Note: the PDK is modified. The flow below ran on IHP SG13G2 with a modified .lib file, in which the cells' delays, pin capacitances and power were randomly rescaled. The results are therefore not those of the original IHP SG13G2. The other PDK files (.lef, .gds, wire RC) are unchanged.

<file path="src/rtl/vend_dispense_ctrl.sv">
// vend_dispense_ctrl
//   Downstream dispense sequencer for the vending machine. Queues item and
//   coin requests from the vending FSM and drives the product motor and the
//   coin-eject solenoid one action at a time, each followed by an idle gap.
//
// Ports
//   clk          system clock, rising edge
//   reset        synchronous, active-high
//   purchase     one-cycle pulse, one item per high cycle
//   cash_return  00 none, 01 one coin, 10 two coins, 11 illegal (flags overflow)
//   motor_en     product motor drive (registered)
//   coin_eject   change solenoid drive (registered)
//   vend_done    one-cycle pulse per completed item (registered)
//   coin_done    one-cycle pulse per completed coin (registered)
//   busy         action in progress or work queued (decoded from registers)
//   vend_pend    items queued, not yet started
//   coin_pend    coins queued, not yet started
//   overflow     sticky: queue saturated or illegal cash_return code
//
// state | meaning
// ------+--------------------------------------------------------------
// IDLE  | nothing running; picks next item, else next coin (one cycle min)
// MOTOR | motor_en high, timer counts MOTOR_CYCLES down to terminal count
// EJECT | coin_eject high, timer counts EJECT_CYCLES down to terminal count
// GAP   | both drives low for GAP_CYCLES, then back to IDLE
module vend_dispense_ctrl #(
  parameter int MOTOR_CYCLES = 8,
  parameter int EJECT_CYCLES = 4,
  parameter int GAP_CYCLES   = 2,
  parameter int QW           = 3
) (
  input  logic          clk,
  input  logic          reset,
  input  logic          purchase,
  input  logic [1:0]    cash_return,
  output logic          motor_en,
  output logic          coin_eject,
  output logic          vend_done,
  output logic          coin_done,
  output logic          busy,
  output logic [QW-1:0] vend_pend,
  output logic [QW-1:0] coin_pend,
  output logic          overflow
);

  localparam int MAX_ME  = (MOTOR_CYCLES > EJECT_CYCLES) ? MOTOR_CYCLES : EJECT_CYCLES;
  localparam int MAX_CYC = (MAX_ME > GAP_CYCLES) ? MAX_ME : GAP_CYCLES;
  localparam int TW      = $clog2(MAX_CYC + 1);

  localparam logic [TW-1:0] MOTOR_LD = TW'(MOTOR_CYCLES);
  localparam logic [TW-1:0] EJECT_LD = TW'(EJECT_CYCLES);
  localparam logic [TW-1:0] GAP_LD   = TW'(GAP_CYCLES);
  localparam logic [TW-1:0] TC       = TW'(1);

  // Sums are formed one bit wider so a saturating add can be detected.
  localparam logic [QW:0] PEND_MAX = {1'b0, {QW{1'b1}}};

  typedef enum logic [1:0] {
    IDLE  = 2'd0,
    MOTOR = 2'd1,
    EJECT = 2'd2,
    GAP   = 2'd3
  } state_t;

  state_t        state_q, state_d;
  logic [TW-1:0] timer_q, timer_d;
  logic          motor_en_q, motor_en_d;
  logic          coin_eject_q, coin_eject_d;
  logic          vend_done_q, vend_done_d;
  logic          coin_done_q, coin_done_d;
  logic          overflow_q, overflow_d;
  logic [QW-1:0] vend_pend_q, vend_pend_d;
  logic [QW-1:0] coin_pend_q, coin_pend_d;

  logic          vend_take;
  logic          coin_take;
  logic [1:0]    coin_add;
  logic [QW:0]   vend_sum;
  logic [QW:0]   coin_sum;

  always_comb begin
    state_d      = state_q;
    timer_d      = timer_q;
    motor_en_d   = 1'b0;
    coin_eject_d = 1'b0;
    vend_done_d  = 1'b0;
    coin_done_d  = 1'b0;
    vend_take    = 1'b0;
    coin_take    = 1'b0;

    case (state_q)
      IDLE: begin
        // Items always go before coins so change follows its product.
        if (vend_pend_q != '0) begin
          vend_take  = 1'b1;
          state_d    = MOTOR;
          timer_d    = MOTOR_LD;
          motor_en_d = 1'b1;
        end else if (coin_pend_q != '0) begin
          coin_take    = 1'b1;
          state_d      = EJECT;
          timer_d      = EJECT_LD;
          coin_eject_d = 1'b1;
        end
      end
      MOTOR: begin
        if (timer_q == TC) begin
          state_d     = GAP;
          timer_d     = GAP_LD;
          vend_done_d = 1'b1;
        end else begin
          timer_d    = timer_q - TC;
          motor_en_d = 1'b1;
        end
      end
      EJECT: begin
        if (timer_q == TC) begin
          state_d     = GAP;
          timer_d     = GAP_LD;
          coin_done_d = 1'b1;
        end else begin
          timer_d      = timer_q - TC;
          coin_eject_d = 1'b1;
        end
      end
      GAP: begin
        if (timer_q == TC) begin
          state_d = IDLE;
          timer_d = '0;
        end else begin
          timer_d = timer_q - TC;
        end
      end
      default: begin
        state_d = IDLE;
        timer_d = '0;
      end
    endcase
  end

  always_comb begin
    overflow_d = overflow_q;
    coin_add   = 2'd0;
    case (cash_return)
      2'b01:   coin_add = 2'd1;
      2'b10:   coin_add = 2'd2;
      2'b11:   overflow_d = 1'b1;
      default: coin_add = 2'd0;
    endcase

    // A take only happens when the counter is nonzero, so no underflow.
    vend_sum = {1'b0, vend_pend_q} + (QW+1)'(purchase) - (QW+1)'(vend_take);
    coin_sum = {1'b0, coin_pend_q} + (QW+1)'(coin_add) - (QW+1)'(coin_take);

    if (vend_sum > PEND_MAX) begin
      vend_pend_d = '1;
      overflow_d  = 1'b1;
    end else begin
      vend_pend_d = vend_sum[QW-1:0];
    end

    if (coin_sum > PEND_MAX) begin
      coin_pend_d = '1;
      overflow_d  = 1'b1;
    end else begin
      coin_pend_d = coin_sum[QW-1:0];
    end
  end

  always_ff @(posedge clk) begin
    if (reset) begin
      state_q      <= IDLE;
      timer_q      <= '0;
      motor_en_q   <= 1'b0;
      coin_eject_q <= 1'b0;
      vend_done_q  <= 1'b0;
      coin_done_q  <= 1'b0;
      overflow_q   <= 1'b0;
      vend_pend_q  <= '0;
      coin_pend_q  <= '0;
    end else begin
      state_q      <= state_d;
      timer_q      <= timer_d;
      motor_en_q   <= motor_en_d;
      coin_eject_q <= coin_eject_d;
      vend_done_q  <= vend_done_d;
      coin_done_q  <= coin_done_d;
      overflow_q   <= overflow_d;
      vend_pend_q  <= vend_pend_d;
      coin_pend_q  <= coin_pend_d;
    end
  end

  assign motor_en   = motor_en_q;
  assign coin_eject = coin_eject_q;
  assign vend_done  = vend_done_q;
  assign coin_done  = coin_done_q;
  assign overflow   = overflow_q;
  assign vend_pend  = vend_pend_q;
  assign coin_pend  = coin_pend_q;
  assign busy       = (state_q != IDLE) | (|vend_pend_q) | (|coin_pend_q);

endmodule

</file>
<file path="config.mk">
export PLATFORM = ihp-sg13g2
export DESIGN_NAME = vend_dispense_ctrl
export DESIGN_NICKNAME = d
export VERILOG_FILES = /design/src/rtl/vend_dispense_ctrl.sv
export SDC_FILE = /design/constraint.sdc
export NUM_CORES = 1
export LEC_CHECK = 0
export ABC_AREA = 1
export BUFFER_PORTS_ARGS = -buffer_cell sg13g2_buf_2
export CAP_MARGIN = 20
export CORE_MARGIN = 22
export CORE_UTILIZATION = 35
export CTS_BUF_LIST = sg13g2_buf_8 sg13g2_buf_16
export DETAILED_ROUTE_END_ITERATION = 12
export GPL_ROUTABILITY_DRIVEN = 1
export LIB_FILES = /design/modified/sg13g2_stdcell_typ_1p20V_25C.lib
export SLEW_MARGIN = 10
export SYNTH_ARGS = -nofsm -noshare
export SYNTH_HDL_FRONTEND = slang
export SYNTH_SLANG_ARGS = --single-unit
</file>
<file path="constraint.sdc">
create_clock -name clk -period 0.8 [get_ports clk]
set_input_delay 0.08 -clock clk [delete_from_list [all_inputs] [get_ports clk]]
set_output_delay 0.08 -clock clk [all_outputs]
set_load 0.005 [all_outputs]
</file>
<file path="ihp-sg13g2_excerpts/config.mk">
# From ihp-sg13g2/config.mk (excerpt)
# A value set with ?= is a default, which the design's own settings replace.
export DONT_USE_CELLS += \
sg13g2_lgcp_1 \
sg13g2_sighold \
sg13g2_slgcp_1 \
sg13g2_dfrbp_2
export IO_PLACER_V ?= Metal2
export IO_PLACER_H ?= Metal3
export CORE_MARGIN ?= 17.5
export PLACE_DENSITY ?= 0.65
export MIN_ROUTING_LAYER    ?= Metal2
export MAX_ROUTING_LAYER    ?= Metal5
</file>
<file path="ihp-sg13g2_excerpts/tech.lef">
# From ihp-sg13g2/lef/sg13g2_tech.lef (excerpt)
LAYER Metal2
  TYPE ROUTING ;
  DIRECTION VERTICAL ;
  PITCH 0.48 ;
  WIDTH 0.20 ;
END Metal2
LAYER Metal3
  TYPE ROUTING ;
  DIRECTION HORIZONTAL ;
  PITCH 0.42 ;
  WIDTH 0.20 ;
END Metal3
LAYER Metal4
  TYPE ROUTING ;
  DIRECTION VERTICAL ;
  PITCH 0.48 ;
  WIDTH 0.20 ;
END Metal4
LAYER Metal5
  TYPE ROUTING ;
  DIRECTION HORIZONTAL ;
  PITCH 0.42 ;
  WIDTH 0.20 ;
END Metal5
# From ihp-sg13g2/lef/sg13g2_stdcell.lef (excerpt)
SITE CoreSite
  CLASS CORE ;
  SIZE 0.48 BY 3.78 ;
END CoreSite
</file>
<file path="ihp-sg13g2_excerpts/setRC.tcl">
# From ihp-sg13g2/setRC.tcl (excerpt)
# kohm/um and pF/um, for estimates until the routed wires are extracted.
set_layer_rc -layer Metal2 -resistance 2.53519E-03 -capacitance 1.69121E-04
set_layer_rc -layer Metal3 -resistance 1.54329E-03 -capacitance 1.82832E-04
set_layer_rc -layer Metal4 -resistance 6.31424E-04 -capacitance 1.66454E-04
set_layer_rc -layer Metal5 -resistance 6.84051E-04 -capacitance 8.57431E-05
set_wire_rc -signal -resistance 2.07259E-03 -capacitance 1.73072E-04
set_wire_rc -clock -resistance 2.48603E-03 -capacitance 1.44812E-04
</file>
<file path="ihp-sg13g2_excerpts/modified/cells.lib">
/* modified .lib: these are not the original PDK's values */
/* An excerpt, not the whole library; the values are the modified ones that the flow read. Cells:
   for some kinds of gate, the type with the most instances after synthesis (run 1). Some cells of
   the worst setup path after layout (run 1) are included. Delay tables are given for some arcs of
   that path, cut to the rows and columns near its slews and loads. Further tables are examples,
   with their first few index points only. Other cells, attributes and tables are omitted. */
/* /design/modified/sg13g2_stdcell_typ_1p20V_25C.lib (modified) */
library (sg13g2_stdcell_typ_1p20V_25C) {
  delay_model : table_lookup;
  capacitive_load_unit (1,pf);
  leakage_power_unit : "1pW";
  time_unit : "1ns";
  voltage_unit : "1V";
  nom_voltage : 1.2;
  power_lut_template (POWER_7x7ds1) {
    variable_1 : input_transition_time;
    variable_2 : total_output_net_capacitance;
  }
  lu_table_template (TIMING_DELAY_7x7ds1) {
    variable_1 : input_net_transition;
    variable_2 : total_output_net_capacitance;
  }
  power_lut_template (passive_POWER_7x1ds1) {
    variable_1 : input_transition_time;
  }
  cell (sg13g2_a21o_1) {
    area : 12.7008;
    cell_leakage_power : 112.39;
    pin (X) {
      direction : "output";
      function : "((A1*A2)+B1)";
      max_capacitance : 0.3;
      timing () {
        related_pin : "A1";
        timing_sense : positive_unate;
        timing_type : combinational;
        cell_rise (TIMING_DELAY_7x7ds1) {
          index_1 ("0.0186, 0.0966, 0.174");
          index_2 ("0.001, 0.0234");
          values ( \
            "0.0686534, 0.128741", \
            "0.0991465, 0.15934", \
            "0.120757, 0.181905" \
          );
        }
      }
    }
    pin (A1) {
      direction : "input";
      capacitance : 0.0034785;
    }
    pin (A2) {
      direction : "input";
      capacitance : 0.0035934;
    }
    pin (B1) {
      direction : "input";
      capacitance : 0.00336849;
    }
  }
  cell (sg13g2_and3_1) {
    area : 12.7008;
    cell_leakage_power : 76.2642;
    pin (X) {
      direction : "output";
      function : "(A*B*C)";
      max_capacitance : 0.3;
      timing () {
        related_pin : "A";
        timing_sense : positive_unate;
        timing_type : combinational;
        cell_rise (TIMING_DELAY_7x7ds1) {
          index_1 ("0.0186, 0.0966");
          index_2 ("0.001, 0.0234, 0.039");
          values ( \
            "0.0692233, 0.127441, 0.161293", \
            "0.093709, 0.15232, 0.186393" \
          );
        }
      }
    }
    pin (A) {
      direction : "input";
      capacitance : 0.00284001;
    }
    pin (B) {
      direction : "input";
      capacitance : 0.00281614;
    }
    pin (C) {
      direction : "input";
      capacitance : 0.00282518;
    }
  }
  cell (sg13g2_buf_4) {
    area : 14.5152;
    cell_leakage_power : 371.089;
    pin (X) {
      direction : "output";
      function : "A";
      max_capacitance : 1.2;
      timing () {
        related_pin : "A";
        timing_sense : positive_unate;
        timing_type : combinational;
        cell_rise (TIMING_DELAY_7x7ds1) {
          index_1 ("0.0186, 0.0966");
          index_2 ("0.001, 0.0936");
          values ( \
            "0.0715713, 0.147937", \
            "0.113688, 0.191248" \
          );
        }
      }
    }
    pin (A) {
      direction : "input";
      capacitance : 0.00318385;
    }
  }
  cell (sg13g2_dfrbpq_1) {
    area : 48.9888;
    cell_leakage_power : 495.201;
    pin (Q) {
      direction : "output";
      function : "IQ";
      max_capacitance : 0.3;
    }
    pin (CLK) {
      direction : "input";
      capacitance : 0.00326822;
      internal_power () {
        rise_power (passive_POWER_7x1ds1) {
          index_1 ("0.0186, 0.0966, 0.174");
          values ( \
            "0.0140294, 0.0135388, 0.0135724" \
          );
        }
      }
    }
    pin (D) {
      direction : "input";
      capacitance : 0.00167515;
    }
    pin (RESET_B) {
      direction : "input";
      capacitance : 0.00600226;
    }
    ff (IQ,IQN) {
      clear : "RESET_B'";
      clocked_on : "CLK";
      next_state : "D";
    }
  }
  cell (sg13g2_dfrbpq_2) {
    area : 50.8032;
    pin (Q) {
      direction : "output";
      function : "IQ";
      max_capacitance : 0.6;
      timing () {
        related_pin : "CLK";
        timing_sense : non_unate;
        timing_type : rising_edge;
        cell_fall (TIMING_DELAY_7x7ds1) {
          index_1 ("0.0186, 0.0966");
          index_2 ("0.001, 0.0468");
          values ( \
            "0.130101, 0.178752", \
            "0.159411, 0.208006" \
          );
        }
      }
    }
    pin (CLK) {
      direction : "input";
      capacitance : 0.00327929;
    }
    pin (D) {
      direction : "input";
      capacitance : 0.00167947;
    }
    pin (RESET_B) {
      direction : "input";
      capacitance : 0.00605425;
    }
    ff (IQ,IQN) {
      clear : "RESET_B'";
      clocked_on : "CLK";
      next_state : "D";
    }
  }
  cell (sg13g2_inv_1) {
    area : 5.4432;
    cell_leakage_power : 63.6332;
    pin (Y) {
      direction : "output";
      function : "!(A)";
      max_capacitance : 0.3;
      timing () {
        related_pin : "A";
        timing_sense : negative_unate;
        timing_type : combinational;
        cell_rise (TIMING_DELAY_7x7ds1) {
          index_1 ("0.0186, 0.0966");
          index_2 ("0.001, 0.0234, 0.039");
          values ( \
            "0.0166574, 0.0687665, 0.103791", \
            "0.0322651, 0.103177, 0.139597" \
          );
        }
      }
      internal_power () {
        related_pin : "A";
        rise_power (POWER_7x7ds1) {
          index_1 ("0.0186, 0.0966");
          index_2 ("0.001, 0.0234");
          values ( \
            "0.00124506, 0.00160107", \
            "0.00124469, 0.0014029" \
          );
        }
      }
    }
    pin (A) {
      direction : "input";
      capacitance : 0.00326889;
    }
  }
  cell (sg13g2_nand2_1) {
    area : 7.2576;
    cell_leakage_power : 53.6221;
    pin (Y) {
      direction : "output";
      function : "!(A*B)";
      max_capacitance : 0.3;
      timing () {
        related_pin : "A";
        timing_sense : negative_unate;
        timing_type : combinational;
        cell_rise (TIMING_DELAY_7x7ds1) {
          index_1 ("0.0186, 0.0966");
          index_2 ("0.001, 0.0234");
          values ( \
            "0.0154482, 0.059065", \
            "0.0297198, 0.0880688" \
          );
        }
      }
      internal_power () {
        related_pin : "B";
        rise_power (POWER_7x7ds1) {
          index_1 ("0.0186, 0.0966");
          index_2 ("0.001, 0.0234");
          values ( \
            "0.00187979, 0.00202197", \
            "0.00173278, 0.00189078" \
          );
        }
      }
    }
    pin (A) {
      direction : "input";
      capacitance : 0.00328996;
    }
    pin (B) {
      direction : "input";
      capacitance : 0.00339506;
    }
  }
  cell (sg13g2_nor2_1) {
    area : 7.2576;
    cell_leakage_power : 77.9481;
    pin (Y) {
      direction : "output";
      function : "!(A+B)";
      max_capacitance : 0.3;
    }
    pin (A) {
      direction : "input";
      capacitance : 0.00361841;
    }
    pin (B) {
      direction : "input";
      capacitance : 0.00347368;
    }
  }
  cell (sg13g2_nor2_2) {
    area : 10.8864;
    pin (Y) {
      direction : "output";
      function : "!(A+B)";
      max_capacitance : 0.3;
      timing () {
        related_pin : "A";
        timing_sense : negative_unate;
        timing_type : combinational;
        cell_rise (TIMING_DELAY_7x7ds1) {
          index_1 ("0.0186, 0.0966");
          index_2 ("0.0234, 0.039, 0.0648");
          values ( \
            "0.0913346, 0.130342, 0.194567", \
            "0.117732, 0.157424, 0.222013" \
          );
        }
      }
    }
    pin (A) {
      direction : "input";
      capacitance : 0.00690595;
    }
    pin (B) {
      direction : "input";
      capacitance : 0.00666914;
    }
  }
  cell (sg13g2_o21ai_1) {
    area : 9.072;
    cell_leakage_power : 98.7792;
    pin (Y) {
      direction : "output";
      function : "!((A1+A2)*B1)";
      max_capacitance : 0.3;
      timing () {
        related_pin : "A1";
        timing_sense : negative_unate;
        timing_type : combinational;
        cell_rise (TIMING_DELAY_7x7ds1) {
          index_1 ("0.0186, 0.0966");
          index_2 ("0.001, 0.0234");
          values ( \
            "0.078873, 0.26388", \
            "0.112511, 0.302118" \
          );
        }
      }
    }
    pin (A1) {
      direction : "input";
      capacitance : 0.00377614;
    }
    pin (A2) {
      direction : "input";
      capacitance : 0.00374147;
    }
    pin (B1) {
      direction : "input";
      capacitance : 0.00359479;
    }
  }
  cell (sg13g2_tiehi) {
    area : 7.2576;
    cell_leakage_power : 31.9364;
    pin (L_HI) {
      direction : "output";
      function : "1";
    }
  }
  cell (sg13g2_xnor2_1) {
    area : 14.5152;
    cell_leakage_power : 165.552;
    pin (Y) {
      direction : "output";
      function : "!(A^B)";
      max_capacitance : 0.3;
      timing () {
        related_pin : "B";
        timing_sense : non_unate;
        timing_type : combinational;
        cell_rise (TIMING_DELAY_7x7ds1) {
          index_1 ("0.0966, 0.174");
          index_2 ("0.001, 0.0234");
          values ( \
            "0.0528074, 0.151356", \
            "0.065231, 0.175348" \
          );
        }
      }
    }
    pin (A) {
      direction : "input";
      capacitance : 0.00657749;
    }
    pin (B) {
      direction : "input";
      capacitance : 0.00595332;
    }
  }
}
</file>
# results with the modified .lib
; ---- Yosys cells after proc, flatten, opt, wreduce, memory -nomap -nowiden
; Cells that the tools add are included.
[classes]
addsub = 5
multipliers = 0
n_div = 0
magnitude_cmp = 2
eq_ne = 10
n_shift = 0
n_mux = 25
bitwise_logic = 4
reduce_logical = 11
[ops]
columns = cell, count
row1 = two-way mux 4 bit, 4
row2 = case mux 4 bit (3 select lines), 1
row3 = two-way mux 1 bit, 10
row4 = nonzero test 3 bit, 3
row5 = == test 2 bit (second input constant), 4
row6 = greater-than comparator 4 x 3 -> 1 bit (second input constant), 2
row7 = two-way mux 2 bit, 4
row8 = subtractor 4 x 1 -> 4 bit, 2
row9 = two-way mux 3 bit, 2
row10 = case mux 2 bit (3 select lines), 1
row11 = OR reduction 2 bit, 3
row12 = OR reduction 3 bit, 2
row13 = adder 3 x 1 -> 4 bit, 1
row14 = adder 3 x 2 -> 4 bit, 1
row15 = == test 2 x 1 -> 1 bit (second input constant), 2
row16 = == test 4 x 1 -> 1 bit (second input constant), 1
row17 = case mux 1 bit (2 select lines), 2
row18 = case mux 2 bit (2 select lines), 1
row19 = subtractor 4 x 1 -> 4 bit (second input constant), 1
row20 = != test 3 bit (second input constant), 1
row21 = AND reduction 3 bit, 1
row22 = zero test 2 bit, 1
row23 = != test 2 x 1 -> 1 bit (second input constant), 1
row24 = != test 2 bit (second input constant), 1
row25 = 3 further kinds, 5
[totals]
regBits = 17
latchBits = 0
ramBits = 0
mem_bits_ro = 0
in_bits = 5
output_inout_bits = 12
wordCells = 66
n_memories = 0

; ---- Logic depth before layout (Yosys ltp)
; Gate-level depths: netlist (run 1).
[logic_depth]
word_depth = 7
depth_mapped = 14

; ---- Least setup slack after synthesis (run 1)
; OpenSTA, ideal clock, no wires.
[synth_path]
path_kind = flip-flop to flip-flop
from = register state_q[0]
to = register coin_pend_q[1] (netlist: coin_pend[1])
setup_time_ns = 0.088
arrival_time_ns = 0.727
required_ns = 0.712
setup_slack_ns = -0.016
stages_incl_launch_ff = 10
n_path_buf = 0
synth_period_minus_slack_ns = 0.816
path_cell_list = dfrbpq_1 > nor2_2 > nand4_1 > xnor2_1 > nand2_2 > nand2_2 > nand2_2 > nand2_1 > nand2_1 > inv_1
[synth_via]
elab_chain_cells = 5
[synth_rtl]
columns = item, line_no
row1 = from (decl), 65  ; state_t state_q, state_d;
row2 = from (signal assigned), 182  ; state_q <= state_d;
row3 = zero test 2 bit *, 91  ; case (state_q)
row4 = two-way mux 1 bit *, 91
row5 = subtractor 4 x 1 -> 4 bit *, 153  ; coin_sum = {1'b0, coin_pend_q} + (QW+1)'(coin_add) - (QW+1)'(coin_take);
row6 = greater-than comparator 4 x 3 -> 1 bit, 162  ; if (coin_sum > PEND_MAX) begin
row7 = two-way mux 3 bit *, 162
row8 = to (signal assigned), 190  ; coin_pend_q <= coin_pend_d;
row9 = to (decl), 73  ; logic [QW-1:0] coin_pend_q, coin_pend_d;
; Mark *: on every way between the ends. The rest lies on a longest branch, timed or not.
; A chain may end at the register's enable or synchronous reset.

; ---- Worst setup path in the final report (run 1)
[layout_path]
from = register state_q[1]
to = register coin_pend_q[1] (netlist: coin_pend[1])
; Same word-level chain as after synthesis.

; ---- Cells and area after synthesis (run 1), for the excerpt's cell types
[synth_cells_by_type]
columns = cell, count, area_um2
row1 = inv_1, 28, 152.4
row2 = nand2_1, 27, 196.0
row3 = dfrbpq_1, 17, 832.8
row4 = a21o_1, 6, 76.2
row5 = xnor2_1, 5, 72.6
row6 = o21ai_1, 5, 45.4
row7 = nor2_1, 4, 29.0
row8 = buf_4, 2, 29.0
row9 = and3_1, 1, 12.7
row10 = nor2_2, 1, 10.9
row11 = tiehi, 1, 7.3
row12 = other types (13), 48, 469.9
row13 = all cells, 145, 1934.2

; ---- Cell delays on the worst setup path of the routed design (run 1)
; Loads are pin plus wire capacitance. Wire resistance can move a delay away from a plain table lookup.
[layout_launch]
path_kind = flip-flop to flip-flop
launch_clk_at_ns = 0.1355
[layout_path_arcs]
columns = cell, arc, edges, wire_delay_in_ns, in_slew_ns, fanout, load_cap_pF, cell_delay_ns, out_arrival_ns
row1 = dfrbpq_2, CLK to Q, rise to fall, 0.0000, 0.0255, 2, 0.0131, 0.1455, 0.2810
row2 = nor2_2, A to Y, fall to rise, 0.0001, 0.0259, 7, 0.0324, 0.1161, 0.3972
row3 = nand4_1, A to Y, rise to fall, 0.0005, 0.1266, 3, 0.0182, 0.1616, 0.5593
row4 = xnor2_1, B to Y, fall to rise, 0.0002, 0.1586, 2, 0.0156, 0.1332, 0.6926
row5 = nand2_2, B to Y, rise to fall, 0.0001, 0.1179, 2, 0.0145, 0.0650, 0.7578
row6 = nand2_2, A to Y, fall to rise, 0.0002, 0.0424, 1, 0.0072, 0.0244, 0.7824
row7 = nand2_2, A to Y, rise to fall, 0.0001, 0.0229, 3, 0.0117, 0.0358, 0.8183
row8 = nand2_1, A to Y, fall to rise, 0.0000, 0.0313, 1, 0.0047, 0.0253, 0.8437
row9 = nand2_1, A to Y, rise to fall, 0.0000, 0.0249, 1, 0.0046, 0.0323, 0.8760
row10 = inv_1, A to Y, fall to rise, 0.0000, 0.0334, 1, 0.0029, 0.0242, 0.9003
[layout_path_end]
arrival_time_ns = 0.9003
required_ns = 0.8512
setup_slack_ns = -0.0491

# results with the modified .lib
==> results of run 1 <==
## per-layer routing
layer	wire length, microns	up-vias	GRT usage, %
Metal1	-	596	-
Metal3	1300	20	5.31
Metal4	80	0	0
Metal5	0	-	0
Metal2	2290	420	11.0
## critical path: stages, from the launching register on
cell and delay [ns]:
dfrbpq_2 0.15, nor2_2 0.12, nand4_1 0.16, xnor2_1 0.13, nand2_2 0.06, nand2_2 0.02, nand2_2 0.04, nand2_1 0.03
nand2_1 0.03, inv_1 0.02
## power by group through the flow
stage | combinational [mW] | sequential [mW] | clock (mW)
final | 2.47 | 2.14 | 0.830
after global routing | 2.73 | 2.16 | 0.898
after CTS | 2.35 | 2.13 | 0.858
after detailed placement | 2.18 | 2.13 | 0
after global placement | 2.12 | 2.12 | 0
after floorplan | 1.39 | 2.16 | 0
## state kept, by name, summed over array words and instances (netlist names), 2 cells and up
register / cells
coin_pend: 3
state_q: 2
timer_q: 4
vend_pend: 3
## final timing paths
kind | cells after the start | slack, ns | to
worst max-delay path | 9 | -0.05 | coin_pend[1]$_SDFF_PP0_
worst min-delay path | 2 | 0.14 | timer_q[1]$_SDFFE_PP0P_
worst max register to register | 9 | -0.05 | coin_pend[1]$_SDFF_PP0_
worst min register to register | 2 | 0.26 | timer_q[1]$_SDFFE_PP0P_
## logic make-up (layout without fill, tap and decap cells)
| kind of cell | after synthesis | after routing |
|---|---|---|
| flip-flops | 17 | 17 |
| other | 1 | 17 |
| buffers and inverters | 36 | 95 |
| XOR/XNOR | 7 | 7 |
| AND/OR/NAND/NOR | 70 | 70 |
| AO/OA/AOI/OAI | 14 | 14 |
## synthesized netlist by cell type
cell type / number / area share [%]
nand3b_1: 3 / 2.0
a21oi_1: 3 / 1.4
tiehi: 1 / 0.38
xor2_1: 2 / 1.5
o21ai_1: 5 / 2.3
nand2_1: 27 / 10
a21o_1: 6 / 3.9
nand3_1: 14 / 6.6
and2_1: 1 / 0.47
nor2_2: 1 / 0.56
and3_1: 1 / 0.66
nor3_1: 1 / 0.47
nor2b_1: 1 / 0.47
dfrbpq_1: 17 / 43
nand2b_1: 5 / 2.3
inv_2: 6 / 2.3
nor4_1: 2 / 1.1
buf_4: 2 / 1.5
nand2_2: 8 / 4.5
xnor2_1: 5 / 3.8
nor2_1: 4 / 1.5
nand4_1: 1 / 0.56
inv_1: 28 / 7.9
nor2b_2: 1 / 0.66
## timing repair
action / 4_1_cts / 5_1_grt
endpoints found under the setup margin: 8 / 12
pin swaps: 8 / 7
resized for setup: 9 / 12
setup buffers: 7 / 2
## layout make-up
type	count	share of cell area, %
multi-input combinational	91	33.5
sequential	17	32.0
timing repair buffer	53	16.9
inverter	34	7.84
tie	17	4.67
clock buffer	5	4.47
clock inverter	3	0.619
## through the flow
step	util (%)	TNS, ns	power [mW]
3_5_place_dp	45.0	-0.125	4.31
2_1_floorplan	-	0	3.55
3_3_place_gp	45.0	-0.0101	4.24
5_1_grt	49.7	-0.777	5.79
4_1_cts	49.0	-0.141	5.34
6_report	49.7	-0.188	5.44
==> impl_metrics.json, run 1 <==
{
  "max_cap_viol_count": 0,
  "stdcell_count": 220,
  "vias": 1036,
  "dp_cells": 204,
  "dr.pass1.iters": 5,
  "synth.avg_cell_area_sq_um": 13.3,
  "fin_skew_ns": 0.00345,
  "insertion_delay_ns": 0.14,
  "n_fill_cell": 347,
  "min_period_over_period_pct": 106,
  "p_clk_share_pct": 15.3,
  "wl_per_cell_microns": 16.6,
  "setup_violations": 6,
  "synthSimpleGateAreaFrac_pct": 32.0,
  "drv_fanout": 0,
  "critical_path_class": "reg -> reg",
  "diodes": 0,
  "hold_class": "in -> reg",
  "die_h_microns": 118,
  "finalCriticalPeriod_ns": 0.849,
  "rsz0062_at_grt": "yes",
  "synth_cell_types": 24,
  "pwr-share-comb_pct": 45.4,
  "synth_mux_area_share_pct": 0,
  "die_w_microns": 118,
  "core-area_sq_um": 5310,
  "cts_buffer_depth": 2,
  "start_kind": "flop",
  "layout_common_cells": "27 x inv_1, 27 x buf_1, 25 x buf_2",
  "hold_buffers": 0,
  "drive_gt1_share_pct": 27.7,
  "fin_hold_ws_ns": 0.135,
  "post-dp-hpwl_microns": 2820,
  "start_util_pct": 36.4,
  "ios": 17,
  "p_switching_mw": 1.62,
  "antenna_found_initial": 0,
  "p_per_area_nw_per_um2": 2060,
  "grt_overflow": 0,
  "hp-start": "reset",
  "postPlaceCellArea_sq_um": 2390,
  "taps": 0,
  "synth_comb_area_leader": "simple AND/OR/NAND/NOR gates",
  "area_growth_pct": 36.5,
  "yosysWarnings": 1,
  "cp-end-kind": "flop",
  "place_ws_ns": -0.0429,
  "fp-row-count": 19,
  "hold_violations": 0,
  "p_seq_share_pct": 39.4,
  "power_leakage_nw": 110,
  "worstPathRequired_ns": 0.85,
  "cts_max_level": 2,
  "vdd_drop_max_v": 0.0152,
  "io_buffers": 16,
  "first_iter_violations": 48,
  "routed_wirelength_microns": 3660,
  "setup_ws_ns": -0.0491,
  "fin_nets": 224,
  "cts.clk_slew.worst_paths_ns": 0.03,
  "multi_input_comb_area_sq_um": 885,
  "first_global_vias": 1044,
  "cts_tree": "built",
  "place.gp.congestion": 0.492,
  "maxSlewViolCount": 0,
  "route.detailed.drc": 0,
  "grt_pass1_wl_microns": 6060,
  "grt_use_total_pct": 3.89,
  "numCtsBuffers": 5,
  "worstPathArrival_ns": 0.90,
  "sw_frac_of_total_pct": 29.9,
  "failed_checks": "setup timing",
  "regArea_sq_um": 844,
  "p_int_mw": 3.81,
  "worst_slew_pin_slew_ns": 0.159,
  "synth-seq-area-share_pct": 43.1,
  "final_area_sq_um": 2640,
  "r2r-start": "state_q[1]$_SDFFE_PP0P_",
  "grt_max_degree": 9,
  "synth_compound_area_share_pct": 7.69,
  "syn-instance-count": 145,
  "syn_area_sq_um": 1930,
  "synth_xor_xnor_area_share_pct": 5.25,
  "startpoint": "state_q[1]$_SDFFE_PP0P_",
  "relSlewSlack_pct": 93.7,
  "postRouteAntennaNets": 0,
  "clock_sinks": 17,
  "die_area_sq_um": 14000,
  "maxClockFrequency_mhz": 1180,
  "clock-root-buffer": "buf_8",
  "ys_seq_elements": 17,
  "cp_max_fo": 7,
  "outcome": "finished with violations",
  "via_per_inst": 4.71
}
(Power assumes the default switching activity.)
==> inputs of run 2 (changes only) <==
Settings changed: PLACE_DENSITY_LB_ADDON set to 0.25, REMOVE_ABC_BUFFERS set to 1.
Clock period 0.8 ns to 0.89 ns, I/O delays scaled along.
# results with the modified .lib
==> impl_metrics.json, run 2 (synthesis gave the netlist of run 1 again) <==
{
  "outcome": "finished, final reports clean",
  "antenna_found_initial": 0,
  "start_kind": "flop",
  "routed_wirelength_microns": 3400,
  "wl_per_cell_microns": 16.3,
  "insertion_delay_ns": 0.14,
  "drv_fanout": 0,
  "dr.pass1.iters": 4,
  "stdcell_count": 208,
  "cp_max_fo": 7,
  "place.gp.congestion": 0.500,
  "core-area_sq_um": 5310,
  "die_area_sq_um": 14000,
  "maxClockFrequency_mhz": 1160,
  "maxSlewViolCount": 0,
  "crit_end": "coin_pend[0]$_SDFF_PP0_",
  "dp_cells": 184,
  "die_w_microns": 118,
  "hold_buffers": 0,
  "die_h_microns": 118,
  "slowest_stage": "nand4_1",
  "vias": 954,
  "max_cap_viol_count": 0,
  "first_global_vias": 956,
  "diodes": 0,
  "fp-row-count": 19,
  "post-dp-hpwl_microns": 2580,
  "clock_sinks": 17,
  "worstPathRequired_ns": 0.94,
  "p_per_area_nw_per_um2": 1830,
  "rsz0062_at_grt": "yes",
  "setup_violations": 0,
  "ios": 17,
  "grt_overflow": 0,
  "cp_top_family": "simple AND/OR/NAND/NOR gates",
  "route.detailed.drc": 0,
  "layout_common_cells": "26 x inv_1, 24 x nand2_1, 24 x buf_1",
  "drive_gt1_share_pct": 24.0,
  "worstPathArrival_ns": 0.92,
  "taps": 0,
  "grt_max_degree": 9,
  "hold_violations": 0,
  "cts.clk_slew.worst_paths_ns": 0.03,
  "vdd_drop_max_v": 0.00992,
  "finalCriticalPeriod_ns": 0.863,
  "numCtsBuffers": 5,
  "rr_worst_depth": 9,
  "startpoint": "state_q[1]$_SDFFE_PP0P_",
  "relSlewSlack_pct": 93.3,
  "grt_use_total_pct": 3.59,
  "start_util_pct": 36.4,
  "fin_hold_ws_ns": 0.136,
  "cts_buffer_depth": 2,
  "postRouteAntennaNets": 0,
  "path_depth": 9,
  "r2r-start": "state_q[1]$_SDFFE_PP0P_",
  "cts_tree": "built",
  "rrSetupSlack_ns": 0.03,
  "via_per_inst": 4.59,
  "min_period_over_period_pct": 96.9,
  "io_buffers": 16,
  "cp-end-kind": "flop",
  "area_growth_pct": 30.0,
  "critical_path_class": "reg -> reg",
  "slowest_delay_ns": 0.17,
  "fin_nets": 212,
  "crit_chain": "nor2_2 > nand4_1 > xnor2_1 > nand2_2 > nand2_2 > nand2_2 > nand2_1 > nand2_1 > inv_1",
  "worst_slew_pin_slew_ns": 0.168,
  "hold_class": "in -> reg",
  "grt_pass1_wl_microns": 5480,
  "cp_num_buf_inv": 1,
  "clock-root-buffer": "buf_8",
  "rr_endpoint": "coin_pend[0]$_SDFF_PP0_",
  "largest_reg_flops": 4,
  "top_register": "timer_q",
  "first_iter_violations": 59,
  "crit_top_cell": "nand2_2",
  "power_leakage_nw": 114,
  "fin_skew_ns": 0.00302,
  "final_common_cell": "inv_1",
  "cts_max_level": 2
}
run 2: cell types whose count changed in the layout (fill, tap and decap cells not counted), sizes merged:
cell	delta
buf	-12
run 2: layer usage:
layer,vias to the layer above,global-route usage [%],wire length [microns]
Metal1,567,-,-
Metal5,-,0,0
Metal2,375,9.23,2020
Metal3,12,5.56,1330
Metal4,0,0,49
run 2: power by group:
part,switching (mW),internal [mW],total (mW)
clock network,0.234,0.521,0.755
registers,0.111,1.81,1.92
logic,1.05,0.882,1.93
total,1.39,3.22,4.61
run 2: cell type report:
| type | instances | area, sq um |
|---|---|---|
| fillers | 338 | 2790 |
| multi-input cells | 91 | 880 |
| flip-flops and latches | 17 | 840 |
| repair buffers | 41 | 328 |
| inverters | 34 | 209 |
| tie cells | 17 | 123 |
| clock buffers | 5 | 118 |
| clock inverters | 3 | 16.3 |
run 2: worst reg2reg max path, stage delays in order (launching register included):
cell and delay (ns):
dfrbpq_2 0.15, nor2_2 0.13, nand4_1 0.17, xnor2_1 0.13
nand2_2 0.05, nand2_2 0.02, nand2_2 0.04, nand2_1 0.03
nand2_1 0.03, inv_1 0.02
run 2: what timing repair did:
item | CTS | global route
gates resized for setup | 2 | 12
pin swaps | 2 | 5
endpoints found under the setup margin | 2 | 10
setup buffers | 5 | 12
endpoints found under the hold margin | 0 | 0
run 2: worst min-delay path by stage:
stage                             from                      end  slack, ns  cells after the start
2_1_floorplan                    reset  timer_q[1]$_SDFFE_PP0P_       0.13                      1
3_3_place_gp   state_q[1]$_SDFFE_PP0P_     vend_done$_SDFF_PP0_       0.24                      1
3_5_place_dp   state_q[1]$_SDFFE_PP0P_     vend_done$_SDFF_PP0_       0.24                      1
4_1_cts                          reset  timer_q[1]$_SDFFE_PP0P_       0.13                      2
5_1_grt                          reset  timer_q[1]$_SDFFE_PP0P_       0.15                      2
6_report                         reset  timer_q[1]$_SDFFE_PP0P_       0.14                      2
run 2: through the flow:
step	area, sq um	util (%)	power, mW	TNS, ns	setup WS (ns)
floorplan	2020	-	3.14	0	0.0745
global placement	2230	42.0	3.57	0	0.0377
detailed placement	2230	42.0	3.60	0	0.00815
CTS	2410	45.3	4.46	0	0.000885
global route	2510	47.4	4.92	-0.0960	-0.0332
finish	2510	47.4	4.61	0	0.0274
==> inputs of run 3 (changes only) <==
==> constraint.sdc (replaced) <==
create_clock -name clk -period 0.89 [get_ports clk]
set_input_delay 0.0445 -clock clk [delete_from_list [all_inputs] [get_ports clk]]
set_output_delay 0.0445 -clock clk [all_outputs]
set_load 0.005 [all_outputs]
# results with the modified .lib
==> impl_metrics.json, run 3 (synthesis gave the netlist of run 1 again) <==
{
  "first_iter_violations": 52,
  "place.gp.congestion": 0.500,
  "worstPathArrival_ns": 0.90,
  "dp_cells": 184,
  "setup_ws_ns": 0.0428,
  "max_cap_viol_count": 0,
  "post-dp-hpwl_microns": 2580,
  "p_per_area_nw_per_um2": 1840,
  "cp-end-kind": "flop",
  "worstPathRequired_ns": 0.94,
  "slowest_delay_ns": 0.15,
  "cp_num_buf_inv": 2,
  "ios": 17,
  "antenna_found_initial": 0,
  "crit_chain": "inv_4 > nor2b_2 > nand4_1 > xnor2_1 > nand2_2 > nand2_2 > nand2_2 > nand2_1 > nand2_1 > inv_1",
  "drv_fanout": 0,
  "relSlewSlack_pct": 93.8,
  "pwr-share-comb_pct": 41.2,
  "min_period_over_period_pct": 95.2,
  "p_int_mw": 3.18,
  "top_layer_used": "Metal4",
  "die_w_microns": 118,
  "tns_ns": 0,
  "grt_overflow": 0,
  "top_register": "timer_q",
  "grt_use_total_pct": 3.58,
  "start_kind": "flop",
  "insertion_delay_ns": 0.14,
  "crit_top_cell": "nand2_2",
  "routed_wirelength_microns": 3290,
  "diodes": 0,
  "route.detailed.drc": 0,
  "slowest_stage": "dfrbpq_2",
  "cp_top_family": "simple AND/OR/NAND/NOR gates",
  "die_h_microns": 118,
  "first_global_vias": 957,
  "grt_pass1_wl_microns": 5460,
  "outcome": "finished, final reports clean",
  "vias": 930,
  "hold_violations": 0,
  "maxSlewViolCount": 0,
  "wl_metal3_microns": 1330,
  "finalCriticalPeriod_ns": 0.847,
  "maxClockFrequency_mhz": 1180,
  "layout_common_cells": "29 x inv_1, 24 x nand2_1, 19 x buf_1",
  "place_ws_ns": 0.00815,
  "critical_path_class": "reg -> reg",
  "cts_tree": "built",
  "core-area_sq_um": 5310,
  "cts_max_level": 2,
  "clock_sinks": 17,
  "cts_buffer_depth": 2,
  "dr.pass1.iters": 2,
  "taps": 0,
  "setup_violations": 0,
  "drive_gt1_share_pct": 23.2,
  "hold_class": "in -> reg",
  "worst_slew_pin_slew_ns": 0.156,
  "fp-row-count": 19,
  "power_leakage_nw": 115,
  "wl_metal2_microns": 1950,
  "sw_frac_of_total_pct": 30.2,
  "cts.clk_slew.worst_paths_ns": 0.03,
  "cp_max_fo": 4,
  "grt_max_degree": 9,
  "power_mw": 4.56,
  "p_clk_share_pct": 16.6,
  "start_util_pct": 36.4,
  "fin_skew_ns": 0.00306,
  "area_growth_pct": 28.0,
  "wl_per_cell_microns": 16.2,
  "numCtsBuffers": 5,
  "final_common_cell": "inv_1",
  "vdd_drop_max_v": 0.0310,
  "largest_reg_flops": 4,
  "fin_util_pct": 46.7,
  "io_buffers": 16,
  "via_per_inst": 4.58,
  "clock-root-buffer": "buf_8",
  "p_switching_mw": 1.38,
  "wl_metal4_microns": 16,
  "fin_nets": 207,
  "die_area_sq_um": 14000,
  "postRouteAntennaNets": 0,
  "p_seq_share_pct": 42.2,
  "stdcell_count": 203,
  "rsz0062_at_grt": "yes"
}
-- run 3: worst paths after layout --
| path | start | endpoint | slack (ns) | depth (start not counted) |
|---|---|---|---|---|
| worst max-delay path | vend_pend[0]$_SDFF_PP0_ | coin_pend[0]$_SDFF_PP0_ | 0.04 | 10 |
| worst min-delay path | reset | timer_q[1]$_SDFFE_PP0P_ | 0.09 | 2 |
| worst max register to register | vend_pend[0]$_SDFF_PP0_ | coin_pend[0]$_SDFF_PP0_ | 0.04 | 10 |
| worst min register to register | timer_q[1]$_SDFFE_PP0P_ | timer_q[1]$_SDFFE_PP0P_ | 0.25 | 2 |
-- run 3: repair_timing --
action / CTS / global route
endpoints found under the setup margin: 1 / 10
hold buffers: 0 / 0
pin swaps: 2 / 5
gates cloned: 0 / 0
setup buffers: 5 / 7
resized for setup: 1 / 10
-- run 3: through the flow --
stage,hold slack (ns),area [sq um]
finish,0.0908,2480
global route,0.102,2480
CTS,0.0880,2400
detailed placement,0.233,2230
global placement,0.233,2230
floorplan,0.0871,2020
-- run 3: metal layers --
layer   vias up  GRT usage (%)
Metal2      368           9.23
Metal5        -              0
Metal1      558              -
Metal3        4           5.54
Metal4        0              0
-- run 3: layout make-up --
cell class                      count  area (sq um)
Tie cell                           17           123
Fill cell                         339          2830
Clock inverter                      3          16.3
Sequential cell                    17           838
Inverter                           34           203
Timing Repair Buffer               36           292
Clock buffer                        5           118
Multi-Input combinational cell     91           885
-- run 3: worst register-to-register path: cells and delay by family (launching register included) --
family / cells / stage delay, ns
DFF: 1 / 0.15
and+or+nand+nor: 7 / 0.43
buffers and inverters: 2 / 0.04
xor gates and xnor gates: 1 / 0.13
-- run 3: power groups by stage --
stage                     Combinational [mW]  Sequential (mW)  Clock, mW
after global placement                  1.65             1.91          0
after global routing                    2.12             1.95      0.813
after CTS                               1.76             1.92      0.777
after floorplan                         1.20             1.93          0
after detailed placement                1.68             1.92          0
final                                   1.88             1.92      0.757
